[src/rtl/fu_load_store_pkg.sv]
// rtl/fu_load_store_pkg.sv - shared types for the load/store functional unit
package fu_load_store_pkg;

  localparam int GPR_SIZE     = 64;
  localparam int ROB_IDX_SIZE = 6;
  localparam int ADDR_SIZE    = 64;

  typedef enum logic [3:0] {
    FU_OP_NOP,
    FU_OP_ADD,
    FU_OP_SUB,
    FU_OP_AND,
    FU_OP_ORR,
    FU_OP_EOR,
    FU_OP_LSL,
    FU_OP_LSR,
    FU_OP_LDUR,
    FU_OP_STUR,
    FU_OP_CBZ,
    FU_OP_B
  } fu_op_t;

  typedef enum logic [2:0] {LS_IDLE, LS_REQ, LS_WAIT, LS_RESP, LS_DRAIN} ls_state_t;

  typedef struct packed {
    logic                 we;
    logic [ADDR_SIZE-1:0] addr;
    logic [GPR_SIZE-1:0]  wdata;
  } mem_req_t;

  // Only 64-bit accesses exist, so any low address bit set is a misalignment.
  function automatic logic ls_op_bad(fu_op_t op, logic [2:0] addr_lo);
    return !(op == FU_OP_LDUR || op == FU_OP_STUR) || (addr_lo != 3'd0);
  endfunction

endpackage

[src/rtl/fu_load_store_if.sv]
// rtl/fu_load_store_if.sv - req/gnt/rvalid data-memory bus
interface fu_load_store_if
  import fu_load_store_pkg::*;
#(
  parameter int ADDR_W = ADDR_SIZE,
  parameter int DATA_W = GPR_SIZE
);
  logic              req;
  logic              we;
  logic [ADDR_W-1:0] addr;
  logic [DATA_W-1:0] wdata;
  logic              gnt;
  logic              rvalid;
  logic [DATA_W-1:0] rdata;

  modport master (output req, we, addr, wdata, input gnt, rvalid, rdata);
  modport slave  (input req, we, addr, wdata, output gnt, rvalid, rdata);
endinterface

[src/rtl/fu_load_store_mem_port.sv]
// rtl/fu_load_store_mem_port.sv - single-outstanding memory handshake (REQ/WAIT/DRAIN)
module fu_load_store_mem_port
  import fu_load_store_pkg::*;
(
  input  logic                in_clk,
  input  logic                in_rst,
  input  logic                launch,
  input  logic                flush,
  input  mem_req_t            req,
  fu_load_store_if.master     mem,
  output logic                busy,
  output logic                rsp_fire,
  output logic [GPR_SIZE-1:0] rsp_data
);

  ls_state_t state, state_d;

  always_ff @(posedge in_clk) begin
    if (in_rst) state <= LS_IDLE;
    else        state <= state_d;
  end

  always_comb begin
    state_d   = state;
    rsp_fire  = 1'b0;
    busy      = (state != LS_IDLE);
    rsp_data  = mem.rdata;
    mem.req   = (state == LS_REQ);
    mem.we    = (state == LS_REQ) ? req.we : 1'b0;
    mem.addr  = (state == LS_REQ) ? req.addr : '0;
    mem.wdata = (state == LS_REQ) ? req.wdata : '0;
    case (state)
      LS_IDLE: if (launch && !flush) state_d = LS_REQ;
      LS_REQ: begin
        // A granted access must still be drained on flush unless its response is already here.
        if (mem.gnt) begin
          if (mem.rvalid) begin
            state_d  = LS_IDLE;
            rsp_fire = !flush;
          end else begin
            state_d = flush ? LS_DRAIN : LS_WAIT;
          end
        end else if (flush) begin
          state_d = LS_IDLE;
        end
      end
      LS_WAIT: begin
        if (mem.rvalid) begin
          state_d  = LS_IDLE;
          rsp_fire = !flush;
        end else if (flush) begin
          state_d = LS_DRAIN;
        end
      end
      LS_DRAIN: if (mem.rvalid) state_d = LS_IDLE;
      default:  state_d = LS_IDLE;
    endcase
  end

endmodule

[src/rtl/fu_load_store.sv]
// rtl/fu_load_store.sv - load/store unit: issue latch, alignment check, ROB broadcast
module fu_load_store
  import fu_load_store_pkg::*;
#(
  parameter int GPR_W     = GPR_SIZE,
  parameter int ROB_IDX_W = ROB_IDX_SIZE,
  parameter int ADDR_W    = ADDR_SIZE
) (
  input  logic                 in_clk,
  input  logic                 in_rst,
  input  logic                 in_start,
  input  fu_op_t               in_fu_op,
  input  logic [GPR_W-1:0]     in_val_a,
  input  logic [GPR_W-1:0]     in_val_b,
  input  logic [ROB_IDX_W-1:0] in_dst_rob_index,
  input  logic                 in_rob_is_mispred,
  output logic                 out_ready,
  fu_load_store_if.master      mem,
  output logic                 out_rob_done,
  output logic [ROB_IDX_W-1:0] out_rob_index,
  output logic [GPR_W-1:0]     out_rob_value,
  output logic                 out_rob_exc
);

  // pend marks the decode cycle between issue and either REQ or the exception response.
  logic                 pend;
  logic                 done_q;
  logic                 exc_q;
  fu_op_t               op_q;
  mem_req_t             req_q;
  logic [ROB_IDX_W-1:0] dst_q;
  logic [GPR_W-1:0]     value_q;
  logic [ADDR_W-1:0]    addr_a;
  logic                 mem_busy;
  logic                 rsp_fire;
  logic [GPR_SIZE-1:0]  rsp_data;
  logic                 accept;
  logic                 bad;
  logic                 launch;

  assign addr_a    = ADDR_W'(in_val_a);
  assign out_ready = !(pend || mem_busy || done_q);
  assign accept    = in_start && out_ready && !in_rob_is_mispred;
  assign bad       = ls_op_bad(op_q, req_q.addr[2:0]);
  assign launch    = pend && !bad && !in_rob_is_mispred;

  always_ff @(posedge in_clk) begin
    if (in_rst) begin
      pend    <= 1'b0;
      done_q  <= 1'b0;
      exc_q   <= 1'b0;
      op_q    <= FU_OP_NOP;
      req_q   <= '0;
      dst_q   <= '0;
      value_q <= '0;
    end else begin
      done_q <= 1'b0;
      if (accept) begin
        pend        <= 1'b1;
        op_q        <= in_fu_op;
        req_q.we    <= (in_fu_op == FU_OP_STUR);
        req_q.addr  <= ADDR_SIZE'(addr_a);
        req_q.wdata <= GPR_SIZE'(in_val_b);
        dst_q       <= in_dst_rob_index;
      end
      if (pend) begin
        pend <= 1'b0;
        if (bad && !in_rob_is_mispred) begin
          done_q  <= 1'b1;
          exc_q   <= 1'b1;
          value_q <= '0;
        end
      end
      if (rsp_fire) begin
        done_q  <= 1'b1;
        exc_q   <= 1'b0;
        value_q <= req_q.we ? '0 : GPR_W'(rsp_data);
      end
    end
  end

  // A flush in the response cycle must still suppress the broadcast.
  assign out_rob_done  = done_q && !in_rob_is_mispred;
  assign out_rob_index = dst_q;
  assign out_rob_value = value_q;
  assign out_rob_exc   = exc_q;

  fu_load_store_mem_port u_mem_port (
    .in_clk   (in_clk),
    .in_rst   (in_rst),
    .launch   (launch),
    .flush    (in_rob_is_mispred),
    .req      (req_q),
    .mem      (mem),
    .busy     (mem_busy),
    .rsp_fire (rsp_fire),
    .rsp_data (rsp_data)
  );

endmodule

[src/flat_wrapper.sv]
// flat-port wrapper written by rule: the top's interface ports become plain ports
module fu_load_store_flat import fu_load_store_pkg::*;
#(
  parameter int GPR_W     = GPR_SIZE,
  parameter int ROB_IDX_W = ROB_IDX_SIZE,
  parameter int ADDR_W    = ADDR_SIZE
)
  (in_clk, in_rst, in_start, in_fu_op, in_val_a, in_val_b, in_dst_rob_index, in_rob_is_mispred, out_ready, out_rob_done, out_rob_index, out_rob_value, out_rob_exc, mem_req, mem_we, mem_addr, mem_wdata, mem_gnt, mem_rvalid, mem_rdata);
  fu_load_store_if #(.ADDR_W(ADDR_W)) mem_i ();
  input  logic in_clk;
  input  logic in_rst;
  input  logic in_start;
  input  fu_op_t in_fu_op;
  input  logic [GPR_W-1:0] in_val_a;
  input  logic [GPR_W-1:0] in_val_b;
  input  logic [ROB_IDX_W-1:0] in_dst_rob_index;
  input  logic in_rob_is_mispred;
  output logic out_ready;
  output logic out_rob_done;
  output logic [ROB_IDX_W-1:0] out_rob_index;
  output logic [GPR_W-1:0] out_rob_value;
  output logic out_rob_exc;
  output wire logic [$bits(mem_i.req)-1:0] mem_req;
  output wire logic [$bits(mem_i.we)-1:0] mem_we;
  output wire logic [$bits(mem_i.addr)-1:0] mem_addr;
  output wire logic [$bits(mem_i.wdata)-1:0] mem_wdata;
  input wire logic [$bits(mem_i.gnt)-1:0] mem_gnt;
  input wire logic [$bits(mem_i.rvalid)-1:0] mem_rvalid;
  input wire logic [$bits(mem_i.rdata)-1:0] mem_rdata;
  assign mem_req = mem_i.req;
  assign mem_we = mem_i.we;
  assign mem_addr = mem_i.addr;
  assign mem_wdata = mem_i.wdata;
  assign mem_i.gnt = mem_gnt;
  assign mem_i.rvalid = mem_rvalid;
  assign mem_i.rdata = mem_rdata;
  fu_load_store #(.GPR_W(GPR_W), .ROB_IDX_W(ROB_IDX_W), .ADDR_W(ADDR_W)) u_core (.in_clk(in_clk), .in_rst(in_rst), .in_start(in_start), .in_fu_op(in_fu_op), .in_val_a(in_val_a), .in_val_b(in_val_b), .in_dst_rob_index(in_dst_rob_index), .in_rob_is_mispred(in_rob_is_mispred), .out_ready(out_ready), .mem(mem_i), .out_rob_done(out_rob_done), .out_rob_index(out_rob_index), .out_rob_value(out_rob_value), .out_rob_exc(out_rob_exc));
endmodule
[config.mk]
export PLATFORM = ihp-sg13g2
export DESIGN_NAME = fu_load_store_flat
export DESIGN_NICKNAME = d
export VERILOG_FILES = /design/src/rtl/fu_load_store_pkg.sv /design/src/rtl/fu_load_store_if.sv /design/src/rtl/fu_load_store_mem_port.sv /design/src/rtl/fu_load_store.sv /design/src/flat_wrapper.sv
export SDC_FILE = /design/constraint.sdc
export NUM_CORES = 1
export LEC_CHECK = 0
export BUFFER_PORTS_ARGS = -buffer_cell sg13g2_buf_2
export CELL_PAD_IN_SITES_DETAIL_PLACEMENT = 1
export CELL_PAD_IN_SITES_GLOBAL_PLACEMENT = 2
export CORE_ASPECT_RATIO = 1.2
export CORE_MARGIN = 25
export CORE_UTILIZATION = 36
export DETAILED_ROUTE_END_ITERATION = 10
export PLACE_DENSITY_LB_ADDON = 0.2
export SLEW_MARGIN = 15
export SYNTH_ARGS = -nofsm -noshare
export SYNTH_HDL_FRONTEND = slang
export SYNTH_SLANG_ARGS = --single-unit
export TNS_END_PERCENT = 50
[constraint.sdc]
create_clock -name in_clk -period 3 [get_ports in_clk]
set_input_delay 0.3 -clock in_clk [delete_from_list [all_inputs] [get_ports in_clk]]
set_output_delay 0.3 -clock in_clk [all_outputs]
set_load 0.005 [all_outputs]
==> impl_metrics.sql, run 1 <==
INSERT INTO impl_metrics (metric_group, metric, value, unit) VALUES
('cells_and_area', 'area_growth', '30.0', '%'),
('setup_path', 'max_stage_delay', '0.21', 'ns'),
('global_routing', 'globalRoute.totalOverflow', '0', ''),
('placed_design', 'preCtsSetupSlack', '1.17', 'ns'),
('cts', 'cts_tree', 'built', ''),
('cells_and_area', 'drive_above_1_share', '37.7', '%'),
('yosys', 'ys_seq_area_share', '52.5', '%'),
('global_routing', 'grt_pass1_vias', '9861', ''),
('sta', 'worst_slew_pin_tran', '0.572', 'ns'),
('cells_and_area', 'final_core_util', '47.9', '%'),
('sta', 'layout_min_cycle_time', '2.03', 'ns'),
('global_routing', 'grt_most_used_layer', 'Metal2', ''),
('global_routing', 'grt_antenna_before_repair', '0', ''),
('routing', 'initialDrtViolationCount', '422', ''),
('sta', 'fin_setup_tns', '0', 'ns'),
('cts', 'clock_tree_sinks', '208', ''),
('cts', 'post_cts_resize_count', '0', ''),
('power', 'leakagePower', '1700', 'nW'),
('setup_path', 'critical_path_class', 'reg -> out', ''),
('yosys', 'postSynthRegisterBits', '208', ''),
('cells_and_area', 'instances_no_fill', '1756', ''),
('global_routing', 'grt_pass1_wl', '77100', 'µm'),
('yosys', 'yosys.cell_types.count', '29', ''),
('yosys', 'synthesized_instance_count', '1067', ''),
('sta', 'timing.final.ws_setup', '0.971', 'ns'),
('cts', 'cts-hold-fix-buffers', '0', ''),
('placed_design', 'place.detailed.instances', '1723', ''),
('sta', 'grt_setup_unrepaired', 'no', ''),
('sta', 'max_freq', '493', 'MHz'),
('run_status', 'run_status', 'completed', ''),
('routing', 'detail_route.wl_per_cell', '30.4', 'µm'),
('cts', 'htreeDepth', '2', ''),
('cts', 'cts_buffer_depth', '3', ''),
('sta', 'timing.final.hold_violations', '0', ''),
('floorplan', 'design.die.area', '0.0797', 'mm²'),
('setup_path', 'required', '2.70', 'ns'),
('yosys', 'synthesis.area_per_instance', '18.2', 'µm²'),
('sta', 'skew', '0.00745', 'ns'),
('sta', 'timing.final.setup_violations', '0', ''),
('setup_path', 'critical_path_cell_count', '9', ''),
('setup_path', 'crit_family', 'buffers and inverters', ''),
('run', 'max_cap_violations', '0', ''),
('cells_and_area', 'num-nets-final', '1964', ''),
('placed_design', 'placement.io_buffers', '410', ''),
('cts', 'worst_skew_pair_later_pin_latency', '0.30', 'ns'),
('power', 'power.density_cell_area', '260', 'mW/mm²'),
('setup_path', 'path_max_fanout', '8', ''),
('cells_and_area', 'n_antenna_cell', '0', ''),
('sta', 'fanout_violations', '0', ''),
('setup_path', 'crit_chain', 'inv_1, nor3_1, buf_1, buf_2, buf_1, buf_1, buf_1, and2_1, buf_2', ''),
('setup_path', 'rr_worst_depth', '7', ''),
('global_routing', 'groute.usage.overall', '8.62', '%'),
('sta', 'relSlewSlack', '77.2', '%'),
('sta', 'finalHoldWorstSlack', '0.150', 'ns'),
('setup_path', 'timing.critical_path.slowest_stage_cell', 'dfrbpq_1', ''),
('yosys', 'syn_area', '0.0194', 'mm²'),
('setup_path', 'critical-path-top-cell-by-count', 'buf_1', ''),
('placed_design', 'post-dp-hpwl', '45100', 'µm'),
('floorplan', 'core-area', '0.0527', 'mm²'),
('floorplan', 'floorplan.initialDensity', '36.8', '%'),
('floorplan', 'die_h', '304', 'µm'),
('setup_path', 'type_of_element_capturing_the_critical_path', 'primary output', ''),
('global_routing', 'grt_max_degree', '9', ''),
('sta', 'drv_slew', '0', ''),
('cts', 'ctsRootBufferMaster', 'buf_8', ''),
('yosys', 'yosysWarnings', '1', ''),
('floorplan', 'io_pins', '411', ''),
('power', 'vdd.ir_drop.worst', '5.20', 'mV'),
('floorplan', 'die_w', '262', 'µm'),
('global_routing', 'metal4_usage', '0.0645', '%'),
('setup_path', 'cp_num_buf_inv', '7', '');
## placed cells by master, fill, tap and decap left out, types with 39 or more instances in the layout
| cell | instances |
|---|---|
| a21o_1 | 65 |
| a21oi_1 | 39 |
| a21oi_2 | 100 |
| and2_1 | 130 |
| buf_1 | 121 |
| buf_2 | 413 |
| dfrbpq_1 | 208 |
| inv_1 | 69 |
| nand2_1 | 168 |
| nand2_2 | 111 |
| nor3_1 | 67 |
| tiehi | 208 |
## state kept, by name (all words and copies together), names as in the netlist
register                 cells
u_core.done_q                1
u_core.pend                  1
u_core.out_rob_exc           1
u_core.out_rob_index         6
u_core.req_q               129
u_core.u_mem_port.state      3
u_core.op_q                  3
u_core.out_rob_value        64
## layer usage
metal,routed length [µm],vias up
Metal1,-,4751
Metal2,28000,3904
Metal3,25100,39
Metal4,369,0
Metal5,0,-
## power breakdown
group	switching, mW	total, mW	internal [mW]
clock	0.828	2.30	1.47
combinational	0.220	0.367	0.146
sequential	0.0289	3.89	3.86
## logic make-up (layout without fill, tap and decap cells)
logic type	after synthesis	in the layout	share of synthesized area [%]
other	1	208	0.0374
AND/OR/NAND/NOR	495	495	22.8
buffers and inverters	155	637	10.8
flip-flops	208	208	52.5
AO/OA/AOI/OAI	207	207	13.8
multiplexers	1	1	0.0935
## worst register-to-register path: cells and delay by family, from the launching register on
| family | cells | stage delay, ns |
|---|---|---|
| simple gates | 3 | 0.78 |
| buf+inv | 3 | 0.54 |
| flops | 1 | 0.21 |
| compound gates | 1 | 0.06 |
## cell usage after synthesis
cell type | instances | area share (%)
a21o_1 | 65 | 4.3
a21oi_1 | 39 | 1.8
a21oi_2 | 100 | 7.5
a221oi_1 | 2 | 0.15
a22oi_1 | 1 | 0.056
and2_1 | 130 | 6.1
and4_1 | 1 | 0.075
buf_1 | 26 | 0.97
buf_16 | 17 | 4.0
buf_2 | 14 | 0.65
buf_4 | 6 | 0.45
buf_8 | 23 | 2.8
dfrbpq_1 | 208 | 53
inv_1 | 69 | 1.9
mux2_1 | 1 | 0.094
nand2_1 | 168 | 6.3
nand2_2 | 111 | 6.2
nand2b_1 | 2 | 0.094
nand3_1 | 1 | 0.047
nand3b_1 | 1 | 0.065
nand4_1 | 2 | 0.11
nor2_1 | 4 | 0.15
nor2b_1 | 3 | 0.14
nor2b_2 | 1 | 0.065
nor3_1 | 67 | 3.1
nor3_2 | 2 | 0.17
nor4_2 | 1 | 0.11
or3_1 | 1 | 0.065
tiehi | 1 | 0.037
## final cells by class
type | count | area [µm²]
sequential | 208 | 10200
multi-input combinational | 703 | 7120
timing repair buffer | 535 | 4650
clock buffer | 33 | 1390
fill | 3705 | 27500
tie | 208 | 1510
inverter | 69 | 376
## path summary, 6_finish.rpt
path	from	end	slack [ns]
max	u_core.u_mem_port.state[0]	mem_wdata[43]	0.97
min reg2reg	u_core.out_rob_index[5]	u_core.out_rob_index[5]	0.29
max reg2reg	u_core.u_mem_port.state[1]	u_core.req_q[103]	1.30
min	mem_rvalid	u_core.u_mem_port.state[1]	0.15
## metrics by stage
step	power, mW	instance area, µm²
3_3_place_gp	4.28	23800
6_report	6.56	25200
4_1_cts	6.59	25200
2_1_floorplan	4.18	20900
5_1_grt	6.75	25200
3_5_place_dp	4.29	23800
Note: power is estimated with default switching activity, not from simulation.
==> run 2: changes to the inputs <==
--- a/config.mk
+++ b/config.mk
@@ -10,7 +10,7 @@
 export CELL_PAD_IN_SITES_GLOBAL_PLACEMENT = 2
 export CORE_ASPECT_RATIO = 1.2
 export CORE_MARGIN = 25
-export CORE_UTILIZATION = 36
+export CORE_UTILIZATION = 33
 export DETAILED_ROUTE_END_ITERATION = 10
 export PLACE_DENSITY_LB_ADDON = 0.2
 export SLEW_MARGIN = 15
==> constraint.sdc (replaced) <==
create_clock -name in_clk -period 2.11 [get_ports in_clk]
set_input_delay 0.211 -clock in_clk [delete_from_list [all_inputs] [get_ports in_clk]]
set_output_delay 0.211 -clock in_clk [all_outputs]
set_load 0.005 [all_outputs]
==> run 2 against run 1 <==
Die area grew 7.4%. Non-clock buffer count rose by 10. Register-to-register slack worse by 0.65 ns. Utilization down 3.9 points. Global-route usage decreased by 0.68 points. Total power grew 42%. Design area is 0.36% higher. Count of clock-buffer cells in the layout did not move.
==> impl_metrics.sql, run 2 (same netlist as run 1, synthesis figures left out) <==
INSERT INTO impl_metrics (metric_group, metric, value, unit) VALUES
('routing', 'routed_vias_inst', '4.93', ''),
('power', 'leakagePower', '2010', 'nW'),
('global_routing', 'grt_pass1_vias', '9848', ''),
('routing', 'initialDrtViolationCount', '367', ''),
('cts', 'clock_tree_sinks', '208', ''),
('power', 'switching_power', '1.52', 'mW'),
('setup_path', 'reg2reg_from', 'u_core.u_mem_port.state[2]', ''),
('floorplan', 'core-area', '0.0576', 'mm²'),
('cts', 'cts_tree', 'built', ''),
('cts', 'worst_skew_pair_later_pin_latency', '0.30', 'ns'),
('floorplan', 'tap_cells', '0', ''),
('global_routing', 'grt_pass1_wl', '75500', 'µm'),
('cells_and_area', 'layout.cell_area.non_filler', '0.0253', 'mm²'),
('cts', 'postCtsSetupRepairBufs', '0', ''),
('routing', 'detail_route.first_pass.iterations', '4', ''),
('run_status', 'run_status', 'completed', ''),
('routing', 'wl', '53300', 'µm'),
('global_routing', 'groute.usage.overall', '7.94', '%'),
('cells_and_area', 'final_cell_mix', 'buf_2, dfrbpq_1, tiehi', ''),
('floorplan', 'die_w', '271', 'µm'),
('floorplan', 'io_pins', '411', ''),
('cells_and_area', 'largest-register', 'u_core.req_q', ''),
('worst_hold_path', 'hold_end', 'u_core.req_q[99]', ''),
('worst_hold_path', 'holdCritPathClass', 'in -> reg', ''),
('cells_and_area', 'area_growth', '30.5', '%'),
('cts', 'clk_transition_reported_paths', '0.03', 'ns'),
('cells_and_area', 'n_antenna_cell', '0', ''),
('power', 'internal_power', '7.79', 'mW'),
('global_routing', 'grt_antenna_before_repair', '0', ''),
('setup_path', 'critical_path_class', 'reg -> out', ''),
('global_routing', 'globalRoute.totalOverflow', '0', ''),
('sta', 'timing.final.hold_violations', '0', ''),
('sta', 'finalHoldWorstSlack', '0.0727', 'ns'),
('floorplan', 'die_h', '316', 'µm'),
('floorplan', 'placementRows', '69', ''),
('power', 'comb_power_share', '5.6', '%'),
('placed_design', 'postPlaceCellArea', '0.0239', 'mm²'),
('sta', 'skew', '0.00537', 'ns'),
('sta', 'worst_slew_pin_tran', '0.267', 'ns'),
('sta', 'timing.final.setup_violations', '0', ''),
('sta', 'fin_setup_tns', '0', 'ns'),
('sta', 'fanout_violations', '0', ''),
('setup_path', 'path_max_fanout', '8', ''),
('cts', 'post_cts_resize_count', '0', ''),
('placed_design', 'routability_congestion', '0.593', ''),
('placed_design', 'post-dp-hpwl', '45400', 'µm'),
('routing', 'antenna_left', '0', ''),
('cts', 'htreeDepth', '2', ''),
('worst_hold_path', 'hold_path_startpoint', 'in_val_a[35]', ''),
('power', 'fin_total_pwr', '9.31', 'mW'),
('power', 'power.density_cell_area', '368', 'mW/mm²'),
('sta', 'fin_crit_sh', '81.1', '%'),
('worst_hold_path', 'hold_depth', '3', ''),
('power', 'power.sequential.fraction', '59.4', '%'),
('floorplan', 'design.die.area', '0.0857', 'mm²'),
('setup_path', 'worstSetupStartpointType', 'flop', ''),
('routing', 'detail_route.wl_per_cell', '30.2', 'µm'),
('sta', 'relSlewSlack', '89.3', '%'),
('sta', 'max_freq', '584', 'MHz'),
('sta', 'grt_setup_unrepaired', 'no', ''),
('global_routing', 'grt_max_degree', '9', ''),
('setup_path', 'critical_path.startpoint', 'u_core.u_mem_port.state[2]', ''),
('cts', 'ctsRootBufferMaster', 'buf_8', ''),
('run', 'max_cap_violations', '0', ''),
('cts', 'cts_buffers', '31', ''),
('setup_path', 'timing.reg2reg.setup_slack', '0.65', 'ns'),
('cells_and_area', 'drive_above_1_share', '37.9', '%'),
('cells_and_area', 'num-nets-final', '1974', ''),
('routing', 'num_vias', '8699', ''),
('cells_and_area', 'final_core_util', '44.0', '%'),
('placed_design', 'placement.io_buffers', '410', ''),
('setup_path', 'type_of_element_capturing_the_critical_path', 'primary output', ''),
('setup_path', 'rr_worst_depth', '7', ''),
('floorplan', 'floorplan.initialDensity', '33.7', '%'),
('routing', 'remaining_drc_errors', '0', ''),
('cells_and_area', 'commonest_non_fill_non_tap_cell_in_the_layout', 'buf_2', ''),
('setup_path', 'required', '1.90', 'ns'),
('power', 'vdd.ir_drop.worst', '7.29', 'mV'),
('cts', 'cts_buffer_depth', '3', ''),
('power', 'switching_share', '16.3', '%'),
('cells_and_area', 'number_of_flip_flops_in_the_largest_register', '129', ''),
('cts', 'cts-hold-fix-buffers', '0', ''),
('setup_path', 'timing.critical_path.arrival', '1.50', 'ns'),
('setup_path', 'timing.rr.end', 'u_core.req_q[79]', ''),
('sta', 'drv_slew', '0', ''),
('power', 'p_clk_share', '35.0', '%'),
('sta', 'layout_min_cycle_time', '1.71', 'ns');
[run 2: cell types whose count changed in the layout (fill, tap and decap cells not counted)]
cell / previous run / this run
buf_1: 121 / 124
buf_2: 413 / 419
buf_4: 0 / 1
[run 2: layout make-up]
| cell class | count | area (µm²) |
|---|---|---|
| repair buffers | 545 | 4740 |
| multi-input cells | 703 | 7120 |
| fillers | 4058 | 32300 |
| clock buffers | 33 | 1390 |
| tie cells | 208 | 1510 |
| inverters | 69 | 376 |
| flip-flops and latches | 208 | 10200 |
[run 2: worst max-delay path by stage]
stage | endpoint | depth (start not counted)
floorplan | u_core.out_rob_value[0] | 8
finish | mem_addr[28] | 7
detailed placement | u_core.req_q[98] | 6
global placement | u_core.req_q[98] | 6
global route | mem_wdata[42] | 6
CTS | mem_wdata[42] | 6
[run 2: per-layer routing]
| metal | vias up | wire (µm) | part of all wire, % | global-route usage (%) |
|---|---|---|---|---|
| Metal5 | - | 0 | 0 | 0 |
| Metal1 | 4777 | - | - | - |
| Metal2 | 3882 | 27600 | 52 | 18.6 |
| Metal3 | 40 | 25200 | 47 | 13.5 |
| Metal4 | 0 | 518 | 0.97 | 0.131 |
[run 2: power by group through the flow]
stage / combinational, mW / clock, mW / sequential [mW]
finish: 0.524 / 3.26 / 5.53
detailed placement: 0.526 / 0 / 5.58
CTS: 0.529 / 3.33 / 5.53
global placement: 0.518 / 0 / 5.57
global route: 0.590 / 3.48 / 5.54
floorplan: 0.390 / 0 / 5.56
[run 2: per-stage QoR]
stage / setup WS, ns / instances
3_5_place_dp: 0.588 / 1733
5_1_grt: 0.160 / 1766
6_report: 0.398 / 1766
2_1_floorplan: 1.06 / 1274
3_3_place_gp: 0.618 / 1733
4_1_cts: 0.280 / 1766
[run 2: critical path: stages, from the launching register on]
cell      delay [ns]
dfrbpq_1        0.23
nor3_1          0.16
buf_2           0.16
buf_2           0.15
buf_1           0.15
buf_1           0.16
and2_1          0.12
buf_2           0.08
==> run 3: changes to the inputs <==
--- a/config.mk
+++ b/config.mk
@@ -10,7 +10,7 @@
 export CELL_PAD_IN_SITES_GLOBAL_PLACEMENT = 2
 export CORE_ASPECT_RATIO = 1.2
 export CORE_MARGIN = 25
-export CORE_UTILIZATION = 33
+export CORE_UTILIZATION = 30
 export DETAILED_ROUTE_END_ITERATION = 10
 export PLACE_DENSITY_LB_ADDON = 0.2
 export SLEW_MARGIN = 15
==> constraint.sdc (replaced) <==
create_clock -name in_clk -period 1.5 [get_ports in_clk]
set_input_delay 0.15 -clock in_clk [delete_from_list [all_inputs] [get_ports in_clk]]
set_output_delay 0.15 -clock in_clk [all_outputs]
set_load 0.005 [all_outputs]
==> run 3 against run 2 <==
Flip-flop and latch count stayed put. Largest power group unchanged. Die area increased by 8.3%. Critical endpoint is now mem_wdata[8]. Hold slack got worse by 0.038 ns.
==> impl_metrics.sql, run 3 (same netlist as run 1, synthesis figures left out) <==
INSERT INTO impl_metrics (metric_group, metric, value, unit) VALUES
('run_status', 'run_status', 'completed', ''),
('floorplan', 'io_pins', '411', ''),
('cells_and_area', 'drive_above_1_share', '37.4', '%'),
('cts', 'htreeDepth', '2', ''),
('sta', 'timing.final.setup_violations', '0', ''),
('global_routing', 'grt_antenna_before_repair', '0', ''),
('cells_and_area', 'num-nets-final', '2124', ''),
('sta', 'fin_crit_sh', '92.8', '%'),
('global_routing', 'grt.metal3_usage', '13.3', '%'),
('cells_and_area', 'layout.cell_area.non_filler', '0.0280', 'mm²'),
('setup_path', 'worstSetupStartpointType', 'flop', ''),
('global_routing', 'grt_use_metal2', '18.9', '%'),
('cells_and_area', 'final_cell_mix', 'buf_2, tiehi, dfrbpq_1', ''),
('sta', 'grt_setup_unrepaired', 'yes', ''),
('floorplan', 'core-area', '0.0638', 'mm²'),
('global_routing', 'grt_pass1_vias', '10700', ''),
('placed_design', 'postPlaceCellArea', '0.0242', 'mm²'),
('global_routing', 'groute.usage.overall', '7.90', '%'),
('routing', 'wl', '57000', 'µm'),
('cells_and_area', 'largest-register', 'u_core.req_q', ''),
('floorplan', 'placementRows', '73', ''),
('power', 'vdd.ir_drop.worst', '10.4', 'mV'),
('routing', 'detail_route.wl_per_cell', '29.8', 'µm'),
('sta', 'drv_slew', '0', ''),
('sta', 'relSlewSlack', '89.3', '%'),
('setup_path', 'timing.rr.end', 'u_core.req_q[64]', ''),
('cts', 'clock_tree_sinks', '208', ''),
('global_routing', 'globalRoute.totalOverflow', '0', ''),
('power', 'fin_total_pwr', '13.4', 'mW'),
('sta', 'fin_setup_tns', '0', 'ns'),
('sta', 'worst_slew_pin_tran', '0.268', 'ns'),
('routing', 'initialDrtViolationCount', '363', ''),
('cells_and_area', 'final-seq-area', '0.0102', 'mm²'),
('floorplan', 'design.die.area', '0.0927', 'mm²'),
('setup_path', 'required', '1.35', 'ns'),
('routing', 'routed_vias_inst', '4.94', ''),
('worst_hold_path', 'holdCritPathClass', 'in -> reg', ''),
('routing', 'antenna_left', '0', ''),
('power', 'leakagePower', '2260', 'nW'),
('run', 'max_cap_violations', '0', ''),
('cts', 'cts_tree', 'built', ''),
('worst_hold_path', 'hold_end', 'u_core.op_q[3]', ''),
('cells_and_area', 'area_growth', '44.2', '%'),
('cts', 'clk_transition_reported_paths', '0.03', 'ns'),
('cells_and_area', 'final_core_util', '43.8', '%'),
('cts', 'cts_buffer_depth', '3', ''),
('floorplan', 'die_w', '282', 'µm'),
('global_routing', 'grt_most_used_layer', 'Metal2', ''),
('setup_path', 'timing.critical_path.arrival', '1.24', 'ns'),
('setup_path', 'rr_worst_depth', '7', ''),
('setup_path', 'path_max_fanout', '8', ''),
('cells_and_area', 'number_of_flip_flops_in_the_largest_register', '129', ''),
('worst_hold_path', 'hold_path_startpoint', 'in_fu_op[3]', ''),
('cts', 'cts_buffers', '31', ''),
('routing', 'num_vias', '9469', ''),
('setup_path', 'type_of_element_capturing_the_critical_path', 'primary output', ''),
('setup_path', 'timing.reg2reg.setup_slack', '0.17', 'ns'),
('floorplan', 'tap_cells', '0', ''),
('sta', 'skew', '0.00614', 'ns'),
('cells_and_area', 'n_antenna_cell', '0', ''),
('placed_design', 'post-dp-hpwl', '46600', 'µm'),
('sta', 'layout_min_cycle_time', '1.39', 'ns'),
('cells_and_area', 'multi_input_comb_area', '0.00712', 'mm²'),
('setup_path', 'critical_path_class', 'reg -> out', ''),
('global_routing', 'metal4_usage', '0.0599', '%'),
('routing', 'detail_route.first_pass.iterations', '4', ''),
('setup_path', 'critical_path.startpoint', 'u_core.u_mem_port.state[0]', ''),
('power', 'power.density_cell_area', '480', 'mW/mm²'),
('floorplan', 'floorplan.initialDensity', '30.4', '%'),
('worst_hold_path', 'hold_depth', '3', ''),
('placed_design', 'placement.io_buffers', '410', ''),
('cells_and_area', 'fillerInstances', '4477', ''),
('sta', 'timing.final.hold_violations', '0', ''),
('routing', 'remaining_drc_errors', '0', ''),
('sta', 'fanout_violations', '0', ''),
('cts', 'worst_skew_pair_later_pin_latency', '0.31', 'ns'),
('global_routing', 'grt_pass1_wl', '83000', 'µm'),
('cts', 'ctsRootBufferMaster', 'buf_8', ''),
('global_routing', 'grt_max_degree', '9', ''),
('sta', 'max_freq', '718', 'MHz'),
('setup_path', 'reg2reg_from', 'u_core.u_mem_port.state[1]', ''),
('cells_and_area', 'commonest_non_fill_non_tap_cell_in_the_layout', 'buf_2', ''),
('placed_design', 'routability_congestion', '0.567', ''),
('floorplan', 'die_h', '329', 'µm');
[run 3: cell count changes in the layout (fill, tap and decap cells not counted), sizes merged]
cell         before  now
buf             578  592
dlygate4sd3       0  136
[run 3: critical path, cell delays in order, from the launching register on]
cell and delay (ns):
dfrbpq_2 0.20, inv_2 0.04, nor3_2 0.10, buf_2 0.11, buf_8 0.08, buf_8 0.08, buf_2 0.11, and2_1 0.11
buf_2 0.08
[run 3: worst max-delay path by stage]
stage                                          to  slack (ns)  cells after the start
final                                mem_wdata[8]        0.11                      8
after global routing                 mem_wdata[8]       -0.02                      8
after CTS                            mem_addr[60]       0.004                      8
after detailed placement             mem_addr[50]        0.16                      6
after global placement               mem_addr[31]        0.10                      7
after floorplan           u_core.out_rob_value[0]        0.46                      6
[run 3: repair_timing]
action / 4_1_cts / 5_1_grt
hold buffers: 134 / 2
endpoints found under the setup margin: 119 / 116
pin swaps: 1 / 1
hold endpoints to repair: 135 / 2
resized for setup: 9 / 18
setup buffers: 3 / 0
[run 3: layer usage]
layer	share of wire [%]	wire (µm)
Metal2	52	29500
Metal5	0	0
Metal4	1.6	912
Metal3	47	26600
[run 3: per-stage QoR]
stage,hold WS (ns),setup WS (ns),cells
detailed placement,0.290,0.155,1744
global route,0.00176,-0.0188,1916
finish,0.0344,0.108,1916
global placement,0.286,0.104,1744
floorplan,0.206,0.458,1274
CTS,0.00554,0.00364,1914
[run 3: final cells by class]
class                   instances  share of cell area, %
inverters                      69                   1.35
flip-flops and latches        208                   36.4
multi-input cells             703                   25.5
clock buffers                  33                   4.96
repair buffers                695                   26.4
tie cells                     208                   5.39
[run 3: where the power goes]
group | internal (mW) | switching (mW) | total [mW]
clock | 2.94 | 1.69 | 4.64
combinational | 0.512 | 0.498 | 1.01
sequential | 7.72 | 0.0531 | 7.78
total | 11.2 | 2.25 | 13.4
